File: src/rtl/ps2_keyboard_rx.sv
// PS/2 device-to-host receiver: synchronises ps2_clk/ps2_data, deframes and checks
// 11-bit frames, and queues good scan codes in a show-ahead FIFO for the display stage.
module ps2_keyboard_rx #(
    parameter int FIFO_DEPTH     = 8,
    parameter int TIMEOUT_CYCLES = 50000
) (
    input  logic       clk,
    input  logic       rst,
    input  logic       ps2_clk,
    input  logic       ps2_data,
    input  logic       nextdata_n,
    output logic [7:0] data,
    output logic       ready,
    output logic       overflow,
    output logic       frame_err
);

    localparam int AW = $clog2(FIFO_DEPTH);
    localparam int TW = $clog2(TIMEOUT_CYCLES + 1);
    localparam logic [AW:0]   FULL_COUNT   = (AW + 1)'(FIFO_DEPTH);
    localparam logic [TW-1:0] TIMEOUT_LAST = TW'(TIMEOUT_CYCLES - 1);
    localparam logic [3:0]    LAST_BIT     = 4'd10;

    logic [2:0]    clk_sync_q;
    logic [1:0]    dat_sync_q;
    logic          fall;
    logic          bit_sample;
    logic          frame_ok;

    logic [3:0]    bit_cnt_q,  bit_cnt_d;
    logic [9:0]    shift_q,    shift_d;
    logic [TW-1:0] tmo_q,      tmo_d;
    logic [7:0]    byte_q,     byte_d;
    logic          push_q,     push_d;
    logic          err_q,      err_d;

    logic [7:0]    mem_q [FIFO_DEPTH];
    logic [AW-1:0] wr_ptr_q, rd_ptr_q;
    logic [AW:0]   count_q;
    logic          ovf_q;
    logic          pop, full, wr_en;

    // Both lines idle high, so the synchronisers reset to 1 to avoid a false edge.
    always_ff @(posedge clk or posedge rst) begin
        if (rst) begin
            clk_sync_q <= '1;
            dat_sync_q <= '1;
        end else begin
            clk_sync_q <= {clk_sync_q[1:0], ps2_clk};
            dat_sync_q <= {dat_sync_q[0], ps2_data};
        end
    end

    assign fall       = clk_sync_q[2] & ~clk_sync_q[1];
    assign bit_sample = dat_sync_q[1];
    // shift_q holds start in [0], D0..D7 in [8:1], parity in [9]; stop is the live sample.
    assign frame_ok   = ~shift_q[0] & bit_sample & (^shift_q[9:1]);

    // NOTE: every always_comb output gets a default first so no path can infer a latch.
    always_comb begin
        bit_cnt_d = bit_cnt_q;
        shift_d   = shift_q;
        tmo_d     = tmo_q;
        byte_d    = byte_q;
        push_d    = 1'b0;
        err_d     = 1'b0;
        if (fall) begin
            tmo_d = '0;
            if (bit_cnt_q == LAST_BIT) begin
                bit_cnt_d = '0;
                shift_d   = '0;
                if (frame_ok) begin
                    push_d = 1'b1;
                    byte_d = shift_q[8:1];
                end else begin
                    err_d = 1'b1;
                end
            end else begin
                shift_d   = {bit_sample, shift_q[9:1]};
                bit_cnt_d = bit_cnt_q + 4'd1;
            end
        end else if (bit_cnt_q != '0) begin
            if (tmo_q == TIMEOUT_LAST) begin
                bit_cnt_d = '0;
                shift_d   = '0;
                tmo_d     = '0;
                err_d     = 1'b1;
            end else begin
                tmo_d = tmo_q + TW'(1);
            end
        end
    end

    // NOTE: sequential state uses non-blocking assignments so every flop samples pre-edge values.
    always_ff @(posedge clk or posedge rst) begin
        if (rst) begin
            bit_cnt_q <= '0;
            shift_q   <= '0;
            tmo_q     <= '0;
            byte_q    <= '0;
            push_q    <= 1'b0;
            err_q     <= 1'b0;
        end else begin
            bit_cnt_q <= bit_cnt_d;
            shift_q   <= shift_d;
            tmo_q     <= tmo_d;
            byte_q    <= byte_d;
            push_q    <= push_d;
            err_q     <= err_d;
        end
    end

    assign ready = (count_q != '0);
    assign full  = (count_q == FULL_COUNT);
    assign pop   = ~nextdata_n & ready;
    assign wr_en = push_q & (~full | pop);

    // NOTE: storage is reset so data reads 0x00 after reset; it costs a reset net per bit.
    always_ff @(posedge clk or posedge rst) begin
        if (rst) begin
            for (int i = 0; i < FIFO_DEPTH; i++) begin
                mem_q[i] <= '0;
            end
        end else if (wr_en) begin
            mem_q[wr_ptr_q] <= byte_q;
        end
    end

    always_ff @(posedge clk or posedge rst) begin
        if (rst) begin
            wr_ptr_q <= '0;
            rd_ptr_q <= '0;
            count_q  <= '0;
            ovf_q    <= 1'b0;
        end else begin
            if (wr_en) begin
                wr_ptr_q <= wr_ptr_q + AW'(1);
            end
            if (pop) begin
                rd_ptr_q <= rd_ptr_q + AW'(1);
            end
            case ({wr_en, pop})
                2'b10:   count_q <= count_q + (AW + 1)'(1);
                2'b01:   count_q <= count_q - (AW + 1)'(1);
                default: count_q <= count_q;
            endcase
            if (push_q && full && !pop) begin
                ovf_q <= 1'b1;
            end
        end
    end

    assign data      = mem_q[rd_ptr_q];
    assign overflow  = ovf_q;
    assign frame_err = err_q;

endmodule
File: config.mk
export PLATFORM = ihp-sg13g2
export DESIGN_NAME = ps2_keyboard_rx
export DESIGN_NICKNAME = d
export VERILOG_FILES = /design/src/rtl/ps2_keyboard_rx.sv
export SDC_FILE = /design/constraint.sdc
export NUM_CORES = 1
export LEC_CHECK = 0
export BUFFER_PORTS_ARGS = -buffer_cell sg13g2_buf_2
export CORE_MARGIN = 30
export CORE_UTILIZATION = 30
export CTS_CLUSTER_SIZE = 5
export DETAILED_ROUTE_END_ITERATION = 7
export GPL_TIMING_DRIVEN = 0
export PLACE_DENSITY = 0.47
export SKIP_LAST_GASP = 1
export SLEW_MARGIN = 20
export SYNTH_ARGS = -nofsm -noshare
export SYNTH_HDL_FRONTEND = slang
export SYNTH_SLANG_ARGS = --single-unit
File: constraint.sdc
create_clock -name clk -period 9.04 [get_ports clk]
set_input_delay 1.808 -clock clk [delete_from_list [all_inputs] [get_ports clk]]
set_output_delay 1.808 -clock clk [all_outputs]
set_load 0.05 [all_outputs]
File: ihp-sg13g2_excerpts/config.mk
# Some lines of ihp-sg13g2/config.mk
# A value set with ?= is a default, which the design's own settings replace.
export DONT_USE_CELLS += \
sg13g2_lgcp_1 \
sg13g2_sighold \
sg13g2_slgcp_1 \
sg13g2_dfrbp_2
export CORE_MARGIN ?= 17.5
export PLACE_DENSITY ?= 0.65
export MIN_ROUTING_LAYER    ?= Metal2
export MAX_ROUTING_LAYER    ?= Metal5
File: ihp-sg13g2_excerpts/tech.lef
# Some lines of ihp-sg13g2/lef/sg13g2_tech.lef
LAYER Metal2
  TYPE ROUTING ;
  DIRECTION VERTICAL ;
  PITCH 0.48 ;
  WIDTH 0.20 ;
END Metal2
LAYER Metal3
  TYPE ROUTING ;
  DIRECTION HORIZONTAL ;
  PITCH 0.42 ;
  WIDTH 0.20 ;
END Metal3
LAYER Metal4
  TYPE ROUTING ;
  DIRECTION VERTICAL ;
  PITCH 0.48 ;
  WIDTH 0.20 ;
END Metal4
LAYER Metal5
  TYPE ROUTING ;
  DIRECTION HORIZONTAL ;
  PITCH 0.42 ;
  WIDTH 0.20 ;
END Metal5
# Some lines of ihp-sg13g2/lef/sg13g2_stdcell.lef
SITE CoreSite
  CLASS CORE ;
  SIZE 0.48 BY 3.78 ;
END CoreSite
File: ihp-sg13g2_excerpts/setRC.tcl
# Some lines of ihp-sg13g2/setRC.tcl
# Resistance in kohm and capacitance in pF, per um of wire. Final timing uses extracted values instead.
set_layer_rc -layer Metal2 -resistance 2.53519E-03 -capacitance 1.69121E-04
set_layer_rc -layer Metal3 -resistance 1.54329E-03 -capacitance 1.82832E-04
set_layer_rc -layer Metal4 -resistance 6.31424E-04 -capacitance 1.66454E-04
set_layer_rc -layer Metal5 -resistance 6.84051E-04 -capacitance 8.57431E-05
set_wire_rc -signal -resistance 2.07259E-03 -capacitance 1.73072E-04
set_wire_rc -clock -resistance 2.48603E-03 -capacitance 1.44812E-04
File: ihp-sg13g2_excerpts/cells.lib
/* An excerpt, not the whole library; the values are those that the flow read. Cells: for some kinds
   of gate, the type with the most total area after synthesis (run 1). Some cells of the worst setup
   path after layout (run 1) are included. Delay tables are given for some arcs of that path. Other
   cells, attributes and tables are omitted. */
/* ihp-sg13g2/lib/sg13g2_stdcell_typ_1p20V_25C.lib */
library (sg13g2_stdcell_typ_1p20V_25C) {
  delay_model : table_lookup;
  capacitive_load_unit (1,pf);
  leakage_power_unit : "1pW";
  time_unit : "1ns";
  voltage_unit : "1V";
  input_threshold_pct_fall : 50;
  input_threshold_pct_rise : 50;
  nom_temperature : 25;
  nom_voltage : 1.2;
  output_threshold_pct_fall : 50;
  output_threshold_pct_rise : 50;
  slew_lower_threshold_pct_fall : 20;
  slew_lower_threshold_pct_rise : 20;
  slew_upper_threshold_pct_fall : 80;
  slew_upper_threshold_pct_rise : 80;
  operating_conditions (sg13g2_stdcell_typ_1p20V_25C) {
    process : 1;
    temperature : 25;
    voltage : 1.2;
  }
  lu_table_template (TIMING_DELAY_7x7ds1) {
    variable_1 : input_net_transition;
    variable_2 : total_output_net_capacitance;
  }
  cell (sg13g2_buf_1) {
    area : 7.2576;
    pin (X) {
      direction : "output";
      function : "A";
      timing () {
        related_pin : "A";
        timing_sense : positive_unate;
        timing_type : combinational;
        cell_rise (TIMING_DELAY_7x7ds1) {
          index_1 ("0.0186, 0.0966, 0.174, 0.3294, 0.6408, 1.263, 2.5074");
          index_2 ("0.001, 0.0234, 0.039, 0.0648, 0.108, 0.18, 0.3");
          values ( \
            "0.0497009, 0.115315, 0.158891, 0.230819, 0.350969, 0.551218, 0.884669", \
            "0.0829743, 0.149228, 0.192875, 0.26469, 0.385024, 0.585176, 0.91895", \
            "0.103788, 0.170779, 0.214343, 0.286279, 0.406452, 0.606907, 0.940268", \
            "0.132908, 0.202704, 0.246186, 0.317797, 0.437829, 0.63809, 0.971759", \
            "0.172056, 0.249008, 0.292117, 0.363637, 0.483223, 0.683356, 1.01661", \
            "0.224761, 0.315172, 0.358203, 0.429152, 0.5489, 0.747993, 1.08054", \
            "0.295565, 0.406667, 0.45348, 0.525325, 0.64542, 0.845755, 1.1786" \
          );
        }
      }
    }
    pin (A) {
      direction : "input";
      capacitance : 0.00226339;
    }
  }
  cell (sg13g2_buf_4) {
    area : 14.5152;
    cell_leakage_power : 337.354;
    pin (X) {
      direction : "output";
      function : "A";
    }
    pin (A) {
      direction : "input";
      capacitance : 0.00370215;
    }
  }
  cell (sg13g2_dfrbpq_1) {
    area : 48.9888;
    cell_leakage_power : 510.516;
    pin (Q) {
      direction : "output";
      function : "IQ";
    }
    pin (CLK) {
      direction : "input";
      capacitance : 0.00276968;
    }
    pin (D) {
      direction : "input";
      capacitance : 0.00141962;
    }
    pin (RESET_B) {
      direction : "input";
      capacitance : 0.00508666;
    }
    ff (IQ,IQN) {
      clear : "RESET_B'";
      clocked_on : "CLK";
      next_state : "D";
    }
  }
  cell (sg13g2_mux2_1) {
    area : 18.144;
    cell_leakage_power : 246.339;
    pin (X) {
      direction : "output";
      function : "(!S*A0)+(S*A1)";
      timing () {
        related_pin : "A1";
        timing_sense : positive_unate;
        timing_type : combinational;
        cell_fall (TIMING_DELAY_7x7ds1) {
          index_1 ("0.0186, 0.0966, 0.174, 0.3294, 0.6408, 1.263, 2.5074");
          index_2 ("0.001, 0.0234, 0.039, 0.0648, 0.108, 0.18, 0.3");
          values ( \
            "0.0969935, 0.171768, 0.209285, 0.267736, 0.364094, 0.52397, 0.790293", \
            "0.128675, 0.204437, 0.242149, 0.300674, 0.397011, 0.557194, 0.823168", \
            "0.152699, 0.230586, 0.268573, 0.327502, 0.423945, 0.58401, 0.850178", \
            "0.188545, 0.271794, 0.310339, 0.370033, 0.467021, 0.627078, 0.893433", \
            "0.239042, 0.332715, 0.372456, 0.432614, 0.529993, 0.690466, 0.957403", \
            "0.306832, 0.41617, 0.459313, 0.521213, 0.618894, 0.779639, 1.04617", \
            "0.400154, 0.532625, 0.581955, 0.649399, 0.748703, 0.910653, 1.17651" \
          );
        }
      }
    }
    pin (A0) {
      direction : "input";
      capacitance : 0.00278055;
    }
    pin (A1) {
      direction : "input";
      capacitance : 0.00288461;
    }
    pin (S) {
      direction : "input";
      capacitance : 0.00505031;
    }
  }
  cell (sg13g2_xnor2_1) {
    area : 14.5152;
    cell_leakage_power : 194.767;
    pin (Y) {
      direction : "output";
      function : "!(A^B)";
    }
    pin (A) {
      direction : "input";
      capacitance : 0.00562179;
    }
    pin (B) {
      direction : "input";
      capacitance : 0.00508831;
    }
  }
}
; ---- After elaboration in Yosys (flattened, before gate mapping)
; Cells that the tools add are included.
[word_totals]
regBits = 120
out_inout_bits = 11
elab_cells = 84
[classes]
addsub = 6
order_cmp = 3
n_eq_ne = 5
n_mux = 26
bitwise = 12
reduce_logical = 12
[ops]
columns = operator, n
row1 = 64-bit bitwise mux, 1
row2 = 16-bit two-way mux, 3
row3 = 10-bit two-way mux, 4
row4 = 8-bit binary-select mux with 3-bit select, 1
row5 = 8-bit demux with 3-bit select, 1
row6 = 8-bit two-way mux, 3
row7 = 16-bit by 1-bit adder with 16-bit output (second input constant), 1
row8 = 16-bit == test (second input constant), 1
row9 = 4-bit two-way mux, 4
row10 = 9-bit XOR reduction, 1
row11 = 4-bit by 1-bit adder with 4-bit output (second input constant), 2
row12 = 4-bit == test (second input constant), 2
row13 = 4-bit >= comparator (second input constant), 2
row14 = 1-bit two-way mux, 8
row15 = 3-bit inverter with 4-bit output, 2
row16 = 4-bit case mux with 2 select lines, 1
row17 = 4-bit nonzero test, 2
row18 = 3-bit by 1-bit adder with 3-bit output (second input constant), 2
row19 = 2-bit nonzero test, 3
row20 = 1-bit bitwise AND, 5
row21 = 4-bit by 1-bit less-than comparator with 1-bit output (second input constant), 1
row22 = 1-bit inverter, 4
row23 = 4-bit by 1-bit subtractor with 4-bit output (second input constant), 1
row24 = 1-bit logical AND, 3
row25 = other kinds (6), 6

; ---- Logic depth before layout (Yosys ltp)
; Gate-level depths: netlist (run 1).
[depth]
word_depth = 6
mapped_depth = 8
depth_no_buf = 5

; ---- Worst setup path before layout (run 1)
; OpenSTA, ideal clock, no wires.
[synth_timing]
kind = reg-to-output
from = reg rd_ptr_q[0]
to = out data[0]
t_arrival_ns = 1.095
required_ns = 7.232
path_slack_ns = 6.137
path_stages_with_launch = 5
path_buffers = 2
cell_sequence = dfrbpq_1 > buf_2 > buf_2 > mux4_1 > mux2_1
[synth_via]
elab_chain_len = 4
[synth_lines]
columns = element, line_no
row1 = "start, declared", 38  ; logic [AW-1:0] wr_ptr_q, rd_ptr_q;
row2 = "start signal, assigned", 140  ; rd_ptr_q <= rd_ptr_q + AW'(1);
row3 = 3-bit inverter with 4-bit output (implied by the code), 153  ; assign data = mem_q[rd_ptr_q];
row4 = 8-bit binary-select mux with 3-bit select, 153
row5 = 8-bit two-way mux (implied by the code) (2 in a row), 153
row6 = "end, declared", 12  ; output logic [7:0] data,
; No other way between the ends. The select of a mux whose other input is x is not followed.

; ---- Worst setup path after layout (run 1)
[layout_timing]
from = reg rd_ptr_q[0]
to = out data[6]
; Same word-level chain as after synthesis.

; ---- Cells and area after synthesis (run 1), for the excerpt's cell types
[synth_cell_usage]
columns = lib_cell, n, area_um2
row1 = dfrbpq_1, 120, 5878.7
row2 = mux2_1, 84, 1524.1
row3 = xnor2_1, 17, 246.8
row4 = buf_4, 11, 159.7
row5 = buf_1, 15, 108.9
row6 = other types (30), 202, 2425.8
row7 = all cells, 449, 10343.9

; ---- Slew, load and delay along the final worst setup path (run 1)
; Extracted parasitics: loads include the wires, and delays are computed at the effective capacitance, not at the whole load.
[layout_launch]
kind = reg-to-output
launch_clk_at_ns = 0.3673
[layout_arcs]
columns = lib_cell, arc, edge_in_out, input_wire_delay_ns, in_slew_ns, fanout, load_pF, arc_delay_ns, out_arrival_ns
row1 = dfrbpq_1, CLK to Q, rise to rise, 0.0000, 0.0232, 1, 0.0056, 0.1719, 0.5392
row2 = buf_2, A to X, rise to rise, 0.0001, 0.0336, 3, 0.0398, 0.1220, 0.6612
row3 = buf_1, A to X, rise to rise, 0.0004, 0.0902, 8, 0.1142, 0.3978, 1.0595
row4 = buf_2, A to X, rise to rise, 0.0005, 0.4659, 3, 0.0423, 0.2461, 1.3061
row5 = buf_1, A to X, rise to rise, 0.0007, 0.1046, 8, 0.0873, 0.3286, 1.6353
row6 = mux4_1, S0 to X, rise to fall, 0.0022, 0.3579, 1, 0.0067, 0.3223, 1.9598
row7 = mux2_1, A1 to X, fall to fall, 0.0001, 0.0542, 1, 0.0062, 0.1290, 2.0888
row8 = buf_2, A to X, fall to fall, 0.0001, 0.0434, 1, 0.0534, 0.1412, 2.2301
[layout_path_end]
t_arrival_ns = 2.2313
required_ns = 7.2320
path_slack_ns = 5.0007

==> metrics.cfg, run 1 <==
[outcome]
outcome = finished with violations
violations = fanout limit

[clocking]
numCtsBuffers = 49
clk_pin_slew_worst_paths_ns = 0.02
clk_latency_ns = 0.37
clock-sinks = 120
cts_tree = built
clock-root-buffer = buf_8
cts_resized = 0
cts_setup_buffers = 0
cts_hold_buf = 0
htreeDepth = 5
clock_path_buffers = 3

[die]
core-area_um2 = 34300
die-height_um = 246
tap_cells = 0
initial_utilization_pct = 30.1
design.die.area_um2 = 60400
pin_count = 16
die_w_um = 246
num_rows = 49

[layout]
nNetsFinal = 561
layout-drive-gt1-share_pct = 17.4
diodes = 0
fillerInstances = 2108
syn2layout_area_growth_pct = 19.1

[route]
wl_um = 18000
wire_per_inst_um = 32.0
metal4_wirelength_um = 137
postRouteAntennaNets = 0
vias_per_cell = 6.49
vias = 3646
dr.pass1.iters = 4
wl_metal2_um = 9670
first_iter_violations = 139
dr_wl_metal3_um = 8150
drc = 0

[timing]
min_period_ns = 4.04
finalCritPeriodShare_pct = 44.7
finalHoldViolations = 0
drv_fanout = 1
maxSlewViolCount = 0
worst_hold_slack_ns = 0.192
fmax_mhz = 248
slew_headroom_pct = 81.4
worst_pin_slew_ns = 0.466
setup_viol = 0
clock_skew_ns = 0.0101
fin_tns_setup_ns = 0
rsz0062_at_grt = false

[power]
seq_power_share_pct = 44.2
p_clk_share_pct = 40.8
internal-power_mw = 1.46
p_total_mw = 1.81
swShare_pct = 19.2
power_density_nw_per_um2 = 147
power.switching_mw = 0.347
p_leak_nw = 1460
p_comb_share_pct = 15.1
ir_drop_mv = 1.90

[worst_hold_path]
hold_end = dat_sync_q[1]
min-delay-start = dat_sync_q[0]
hold_depth = 0
hold_class = reg -> reg

[yosys]
synth_top_area_share_pct = 56.8
syn_avg_cell_area_um2 = 23.0
ys_seq_area_share_pct = 56.8
ys_ff_latch = 120
yosys_warnings = 1
synthCells = 449
synth_nets = 454
syn_area_um2 = 10300
yosys.area.top_type = dfrbpq_1
yosys.cell_types.count = 35
netlist_top_cells_area = dfrbpq_1 (57%), mux2_1 (15%), mux4_1 (5.9%)

[worst_setup_path]
crit_slowest_cell = buf_1
crit_path_frequent_cell = buf_2
reg2reg_from = rd_ptr_q[0]
reg2reg_to = rd_ptr_q[2]
crit_path_cell_trace = buf_2 > buf_1 > buf_2 > buf_1 > mux4_1 > mux2_1 > buf_2
required_ns = 7.23
cp-startpoint = rd_ptr_q[0]
end_kind = output port
path_class = reg -> out
critPathArrivalTime_ns = 2.23
cp_slowest_stage_delay_ns = 0.40
startpoint_type = flip-flop
reg2reg_slack_ns = 7.37
worstPathMaxFanout = 8
rr_worst_depth = 6

[grt]
grt_pass1_wl_um = 28200
grt_use_total_pct = 4.07
antenna_found_initial = 0
grt_pass1_vias = 4023
grt-ovfl-total = 0
grt_max_degree = 17

[placed_design]
place_congestion = 0.475
io_buffers = 14
dp_hpwl_um = 12300

[flow_run]
maxCapViolCount = 0

-- critical path, delay by kind of cell (launching register included) --
family | cells | cell delay [ns]
multiplexers | 2 | 0.45
flip-flops | 1 | 0.17
buffers and inverters | 5 | 1.24
-- final cells by class --
type                            count  area [um^2]  area share (%)
Sequential cell                   120         5880            47.7
Multi-Input combinational cell    267         3880            31.5
Clock buffer                       49         1500            12.2
Buffer                             40          468            3.80
Timing Repair Buffer               56          432            3.50
Inverter                           22          120           0.972
Clock inverter                      8         43.5           0.353
-- per-stage QoR --
| step | setup slack (ns) | utilization, % | cell area (um^2) | std cells |
|---|---|---|---|---|
| after floorplan | 4.97 | - | 10300 | 449 |
| after global placement | 4.08 | 30.5 | 10500 | 463 |
| after detailed placement | 5.37 | 31.4 | 10800 | 505 |
| after CTS | 4.94 | 35.9 | 12300 | 562 |
| after global routing | 4.84 | 35.9 | 12300 | 562 |
| final | 5.00 | 35.9 | 12300 | 562 |
-- cell families after synthesis --
family,after synthesis,synth area share [%]
DFF,120,56.8
and+or+nand+nor,105,9.54
muxes,100,20.6
buffers and inverters,62,5.68
AOI/OAI and AO/OA,32,3.10
xor gates and xnor gates,30,4.21
-- power groups by stage --
stage	registers (mW)	clock network, mW	logic (mW)
after floorplan	0.804	0	0.218
after global placement	0.809	0	0.258
after detailed placement	0.805	0	0.275
after CTS	0.800	0.745	0.276
after global routing	0.803	0.774	0.293
final	0.799	0.737	0.272
-- cell usage in the layout (no fill, tap or decap), types with 7 or more instances in the layout --
master	count
buf_16	16
buf_1	57
nor2_1	21
dfrbpq_1	120
buf_8	38
nand3_1	17
xnor2_1	17
nand2_1	20
mux4_1	16
xor2_1	13
nor3_1	7
buf_4	11
mux2_1	84
buf_2	23
a21oi_1	7
o21ai_1	17
inv_1	30
-- layer usage --
layer   GRT usage, %  part of all wire, %
Metal2          9.76                   54
Metal3          6.76                   45
Metal4        0.0568                 0.76
Metal5             0                    0
-- how the worst max path moves through the flow --
stage / to / slack (ns) / cells past startpoint
finish: data[6] / 5.00 / 7
global route: data[6] / 4.84 / 7
CTS: data[6] / 4.94 / 7
detailed placement: data[0] / 5.37 / 7
global placement: mem_q[37] / 4.08 / 2
floorplan: bit_cnt_q[0] / 4.97 / 1
-- flip-flops by register name (all words and copies together) (netlist names) --
register,cells
mem_q,64
tmo_q,16
shift_q,10
byte_q,8
bit_cnt_q,4
count_q,4
clk_sync_q,3
rd_ptr_q,3
wr_ptr_q,3
dat_sync_q,2
frame_err,1
overflow,1
push_q,1
-- synthesized netlist by cell type, drive strengths merged --
library cell / n
a21o: 5
a21oi: 9
a22oi: 1
and2: 5
and3: 2
and4: 1
buf: 40
dfrbpq: 120
inv: 22
mux2: 84
mux4: 16
nand2: 20
nand2b: 6
nand3: 17
nand3b: 1
nand4: 6
nor2: 23
nor2b: 4
nor3: 8
nor4: 7
o21ai: 17
or2: 1
or3: 1
or4: 3
xnor2: 17
xor2: 13
No activity file was read; power rests on OpenSTA's default activity.
==> run 2, diff against run 1 <==
PLACE_DENSITY = 0.49   (was 0.47)
clock period = 3.6 ns   (was 9.04 ns; I/O delays follow)
==> metrics.cfg, run 2 (synthesized netlist as in run 1, its figures left out) <==
[clocking]
clock_path_buffers = 3  ; unchanged
clock-root-buffer = buf_8
clk_pin_slew_worst_paths_ns = 0.03  ; about the same
cts_setup_buffers = 0  ; unchanged
cts_hold_buf = 0  ; unchanged
cts_tree = built
clock-sinks = 120  ; unchanged
htreeDepth = 5  ; unchanged
cts_resized = 0  ; unchanged
clk_latency_ns = 0.37  ; about the same
numCtsBuffers = 49  ; unchanged

[layout]
postLayoutCoreUtil_pct = 35.9  ; unchanged
top_regs = mem_q (64), tmo_q (16), shift_q (10)
nNetsFinal = 561  ; unchanged
stdcell_count = 562  ; unchanged
final_cell_mix = dfrbpq_1 (120), mux2_1 (84), buf_1 (57)
top_register = mem_q
syn2layout_area_growth_pct = 19.1  ; unchanged
fillerInstances = 2114  ; +0.28%
diodes = 0  ; unchanged
final_common_cell = dfrbpq_1
fin_area_um2 = 12300  ; unchanged
largest_reg_flops = 64  ; unchanged
layout-drive-gt1-share_pct = 17.4  ; unchanged

[worst_setup_path]
required_ns = 2.88  ; -4.35 ns
reg2reg_from = rd_ptr_q[0]
rr_worst_depth = 6  ; unchanged
cp_slowest_stage_delay_ns = 0.37  ; -0.03 ns
crit_slowest_cell = buf_1
critPathArrivalTime_ns = 2.19  ; -0.04 ns
reg2reg_to = rd_ptr_q[2]
path_class = reg -> out
crit_path_cell_trace = buf_2 > buf_1 > buf_2 > buf_1 > mux4_1 > mux2_1 > buf_2
worstPathMaxFanout = 8  ; unchanged
end_kind = output port
reg2reg_slack_ns = 1.98  ; -5.39 ns
crit_path_frequent_cell = buf_2
startpoint_type = flip-flop

[die]
tap_cells = 0  ; unchanged
pin_count = 16  ; unchanged
design.die.area_um2 = 60400  ; unchanged
die_w_um = 246  ; unchanged
num_rows = 49  ; unchanged
initial_utilization_pct = 30.1  ; unchanged
die-height_um = 246  ; unchanged
core-area_um2 = 34300  ; unchanged

[timing]
finalHoldViolations = 0  ; unchanged
fin_tns_setup_ns = 0  ; unchanged
clock_skew_ns = 0.0124  ; +0.00230 ns
slew_headroom_pct = 83.2  ; +1.8 points
worst_hold_slack_ns = 0.191  ; -0.00116 ns
setup_slack_ns = 0.693  ; -4.31 ns
fmax_mhz = 344
min_period_ns = 2.91
finalCritPeriodShare_pct = 80.7
setup_viol = 0  ; unchanged
maxSlewViolCount = 0  ; unchanged
rsz0062_at_grt = false
worst_pin_slew_ns = 0.421  ; -0.0447 ns
drv_fanout = 1  ; unchanged

[placed_design]
dp_cells = 505  ; unchanged
dp_hpwl_um = 12100  ; -0.99%
dp_slack_ns = 1.06  ; -4.31 ns
placed_cell_area_um2 = 10800  ; unchanged
io_buffers = 14  ; unchanged
place_congestion = 0.468  ; -1.3%

[grt]
busiest_layer = Metal2
metal3_usage_pct = 6.51  ; -0.25 points
grt_util_metal2_pct = 9.38  ; -0.38 points
grt_use_total_pct = 3.90  ; -0.17 points
grt_max_degree = 17  ; unchanged
grt_pass1_vias = 3959  ; -1.6%
metal4_usage_pct = 0  ; -0.057 points
grt_pass1_wl_um = 27100  ; -3.8%
antenna_found_initial = 0  ; unchanged
grt-ovfl-total = 0  ; unchanged

[worst_hold_path]
hold_end = clk_sync_q[1]
min-delay-start = clk_sync_q[0]
hold_class = reg -> reg
hold_depth = 0  ; unchanged

[route]
wl_um = 17000  ; -5.1%
vias = 3572  ; -2.0%
wire_per_inst_um = 30.3  ; -5.1%
first_iter_violations = 147  ; +5.8%
vias_per_cell = 6.36  ; -2.0%
drc = 0  ; unchanged
postRouteAntennaNets = 0  ; unchanged
dr.pass1.iters = 4  ; unchanged

[power]
power.switching_mw = 0.855  ; +150%
seq_power_share_pct = 44.4  ; +0.2 points
p_comb_share_pct = 14.9  ; -0.2 points
ir_drop_mv = 2.95  ; +56%
power_density_nw_per_um2 = 367  ; +150%
swShare_pct = 18.9  ; -0.29 points
p_leak_nw = 1460  ; about the same
internal-power_mw = 3.67  ; +150%
p_total_mw = 4.52  ; +150%
p_clk_share_pct = 40.7  ; about the same

[outcome]
outcome = finished with violations
violations = fanout limit

[flow_run]
maxCapViolCount = 0  ; unchanged

## run 2: cell counts in the layout (fill, tap and decap cells not counted)
No cell type changed its count.
## run 2: critical path: cells and delay by family (launching register included)
family | cells | cell delay, ns
multiplexers | 2 | 0.45
flip-flops | 1 | 0.17
buffers and inverters | 5 | 1.19
## run 2: power groups by stage
| stage | clock network, mW | registers [mW] | logic [mW] |
|---|---|---|---|
| after floorplan | 0 | 2.02 | 0.547 |
| after CTS | 1.86 | 2.01 | 0.683 |
| final | 1.84 | 2.01 | 0.675 |
| after global routing | 1.93 | 2.01 | 0.724 |
| after global placement | 0 | 2.03 | 0.639 |
| after detailed placement | 0 | 2.02 | 0.679 |
## run 2: layout make-up
type / count / area, um^2 / share of cell area (%)
clock inverters: 8 / 43.5 / 0.353
repair buffers: 56 / 432 / 3.50
flip-flops and latches: 120 / 5880 / 47.7
multi-input cells: 267 / 3880 / 31.5
inverters: 22 / 120 / 0.972
clock buffers: 49 / 1500 / 12.2
plain buffers: 40 / 468 / 3.80
## run 2: per-layer routing
layer / vias to the layer above / wire length, um
Metal5: - / 0
Metal4: 0 / 38
Metal3: 17 / 7990
Metal2: 1663 / 9020
Metal1: 1892 / -
## run 2: worst max-delay path by stage
stage               cells after the start  slack (ns)         from           end
floorplan                               1        0.62          rst  bit_cnt_q[0]
global placement                        2       -0.29          rst      mem_q[6]
detailed placement                      7        1.06  rd_ptr_q[0]       data[6]
CTS                                     7        0.63  rd_ptr_q[0]       data[6]
global route                            7        0.55  rd_ptr_q[0]       data[6]
finish                                  7        0.69  rd_ptr_q[0]       data[6]
==> run 3, diff against run 2 <==
ABC_AREA = 1   (was not set)
PLACE_DENSITY = 0.47   (was 0.49)
clock period = 2.9 ns   (was 3.6 ns; I/O delays follow)
==> metrics.cfg, run 3 <==
[clocking]
clk_pin_slew_worst_paths_ns = 0.02  ; about the same
cts_hold_buf = 0  ; unchanged
numCtsBuffers = 49  ; unchanged
cts_resized = 0  ; unchanged
clock-root-buffer = buf_8
cts_tree = built
htreeDepth = 5  ; unchanged
cts_setup_buffers = 0  ; unchanged
clock_path_buffers = 3  ; unchanged
clock-sinks = 120  ; unchanged
clk_latency_ns = 0.37  ; about the same

[grt]
grt_pass1_wl_um = 32100  ; +19%
antenna_found_initial = 0  ; unchanged
grt_use_total_pct = 4.78  ; +0.88 points
grt_max_degree = 17  ; unchanged
grt_pass1_vias = 4709  ; +19%
grt-ovfl-total = 0  ; unchanged

[worst_setup_path]
end_kind = output port
path_class = reg -> out
crit_path_frequent_cell = buf_1
required_ns = 2.32  ; -0.56 ns
crit_path_cell_trace = inv_1 > nor2_1 > buf_1 > buf_1 > a221oi_1 > a21oi_1 > buf_2
cp_slowest_stage_delay_ns = 0.34  ; -0.03 ns
worstPathMaxFanout = 8  ; unchanged
startpoint_type = flip-flop
critPathArrivalTime_ns = 2.00  ; -0.19 ns
crit_slowest_cell = nor2_1
reg2reg_from = count_q[0]
reg2reg_slack_ns = 1.28  ; -0.70 ns
reg2reg_to = mem_q[32]
rr_worst_depth = 10  ; +4

[route]
postRouteAntennaNets = 0  ; unchanged
wl_um = 20700  ; +21%
drc = 0  ; unchanged
dr_wl_metal3_um = 9520  ; +19%
first_iter_violations = 161  ; +9.5%
vias_per_cell = 6.31  ; -0.67%
wl_metal2_um = 11000  ; +22%
dr.pass1.iters = 4  ; unchanged
metal4_wirelength_um = 164  ; +330%
vias = 4514  ; +26%
routed.top_layer = Metal4
wire_per_inst_um = 28.9  ; -4.6%

[die]
pin_count = 16  ; unchanged
design.die.area_um2 = 59200  ; -2.0%
die_w_um = 243  ; -1.0%
core-area_um2 = 33200  ; -3.3%
initial_utilization_pct = 30.4  ; +0.21 points
die-height_um = 243  ; -1.0%
tap_cells = 0  ; unchanged
num_rows = 48  ; -2.0%

[placed_design]
io_buffers = 15  ; +1
dp_hpwl_um = 14700  ; +21%
place_congestion = 0.464  ; -0.98%
placed_cell_area_um2 = 10500  ; -2.4%
dp_slack_ns = 0.666  ; -0.392 ns

[layout]
final_cell_mix = nand2_1 (130), dfrbpq_1 (120), o21ai_1 (91)
syn2layout_area_growth_pct = 19.7
fillerInstances = 2140  ; +1.2%
fin_area_um2 = 12100  ; -2.1%
layout-drive-gt1-share_pct = 14.1  ; -3.3 points
top_regs = mem_q (64), tmo_q (16), shift_q (10)
nNetsFinal = 714  ; +27%
top_register = mem_q
final_common_cell = nand2_1
diodes = 0  ; unchanged
largest_reg_flops = 64  ; unchanged

[timing]
slew_headroom_pct = 84.7  ; +1.5 points
setup_slack_ns = 0.315  ; -0.378 ns
finalCritPeriodShare_pct = 89.1
finalHoldViolations = 0  ; unchanged
worst_pin_slew_ns = 0.384  ; -0.0368 ns
drv_fanout = 1  ; unchanged
setup_viol = 0  ; unchanged
clock_skew_ns = 0.00945  ; -0.00293 ns
min_period_ns = 2.58
fmax_mhz = 387
maxSlewViolCount = 0  ; unchanged
rsz0062_at_grt = false

[power]
p_leak_nw = 1380  ; -5.5%
power_density_nw_per_um2 = 469  ; +28%
ir_drop_mv = 17.5  ; +490%
p_total_mw = 5.66  ; +25%

[worst_hold_path]
hold_class = reg -> reg
min-delay-start = dat_sync_q[0]
hold_end = dat_sync_q[1]
hold_depth = 0  ; unchanged

[yosys]
synth_nets = 606  ; +33%
yosys_warnings = 1  ; unchanged
ys_ff_latch = 120  ; unchanged
synth_common_cells = nand2_1 (130), dfrbpq_1 (120), o21ai_1 (91)
yosys.cell_types.count = 30  ; -14%
synthCells = 601  ; +34%
yosys.area.top_type = dfrbpq_1
syn_avg_cell_area_um2 = 16.8  ; -27%
ys.flop_type = dfrbpq_1
yosysMostFrequentCell = nand2_1
synth_top_area_share_pct = 58.4  ; +1.5 points
netlist_top_cells_area = dfrbpq_1 (58%), nand2_1 (9.4%), o21ai_1 (8.2%)
syn_area_um2 = 10100  ; -2.6%
ys_seq_area_share_pct = 58.4  ; +1.5 points

[outcome]
outcome = finished with violations
violations = fanout limit

[flow_run]
maxCapViolCount = 0  ; unchanged

[run 3: changes by cell type in the layout (fill, tap and decap cells not counted), sizes merged, moves of 16 or more]
cell,delta
buf,-17
inv,+35
mux2,-78
mux4,-16
nand2,+118
nand3,+16
o21ai,+74
[run 3: report_power, final]
part	internal [mW]	switching [mW]	total [mW]
combinational	0.268	0.587	0.855
sequential	2.43	0.0766	2.51
clock	1.64	0.654	2.30
[run 3: metal layers]
metal	up-vias	track usage, %
Metal1	2325	-
Metal2	2136	11.6
Metal3	53	7.91
Metal4	0	0
Metal5	-	0
[run 3: area by class of cell]
class                   count  area [um^2]  area share [%]
flip-flops and latches    120         5880            48.7
clock buffers              49         1500            12.5
multi-input cells         402         3690            30.6
inverters                  57          314            2.60
plain buffers              22          187            1.55
clock inverters             8         43.5           0.361
repair buffers             57          441            3.66
[run 3: how the worst max path moves through the flow]
stage                      startpoint            to  slack, ns  depth (start not counted)
after floorplan                   rst  bit_cnt_q[0]       0.06                          1
after global placement            rst      overflow      -0.87                          2
after detailed placement  rd_ptr_q[1]       data[5]       0.67                          7
after CTS                 rd_ptr_q[1]       data[5]       0.23                          7
after global routing      rd_ptr_q[1]       data[5]       0.05                          7
final                     rd_ptr_q[1]       data[7]       0.32                          7
[run 3: logic make-up (layout without fill, tap and decap cells)]
kind of cell              count (synthesis)  count (layout)  share of synthesized area (%)
xor gates and xnor gates                 15              15                           2.16
muxes                                     6               6                           1.08
and+or+nand+nor                         243             243                           19.9
AOI/OAI and AO/OA                       138             138                           13.5
buffers and inverters                    79             193                           4.97
DFF                                     120             120                           58.4
[run 3: critical path, delay by kind of cell, from the launching register on]
family	cells	cell delay [ns]
AOI/OAI and AO/OA	2	0.32
and+or+nand+nor	1	0.34
DFF	1	0.24
buffers and inverters	4	0.74
[run 3: metrics by stage]
stage	instances	hold WS (ns)	util [%]	TNS (ns)
after detailed placement	658	0.187	31.7	0
after global routing	715	0.197	36.3	0
after global placement	616	0.187	30.8	-102.07
final	715	0.192	36.3	0
after CTS	715	0.194	36.3	0
after floorplan	601	0.184	-	0
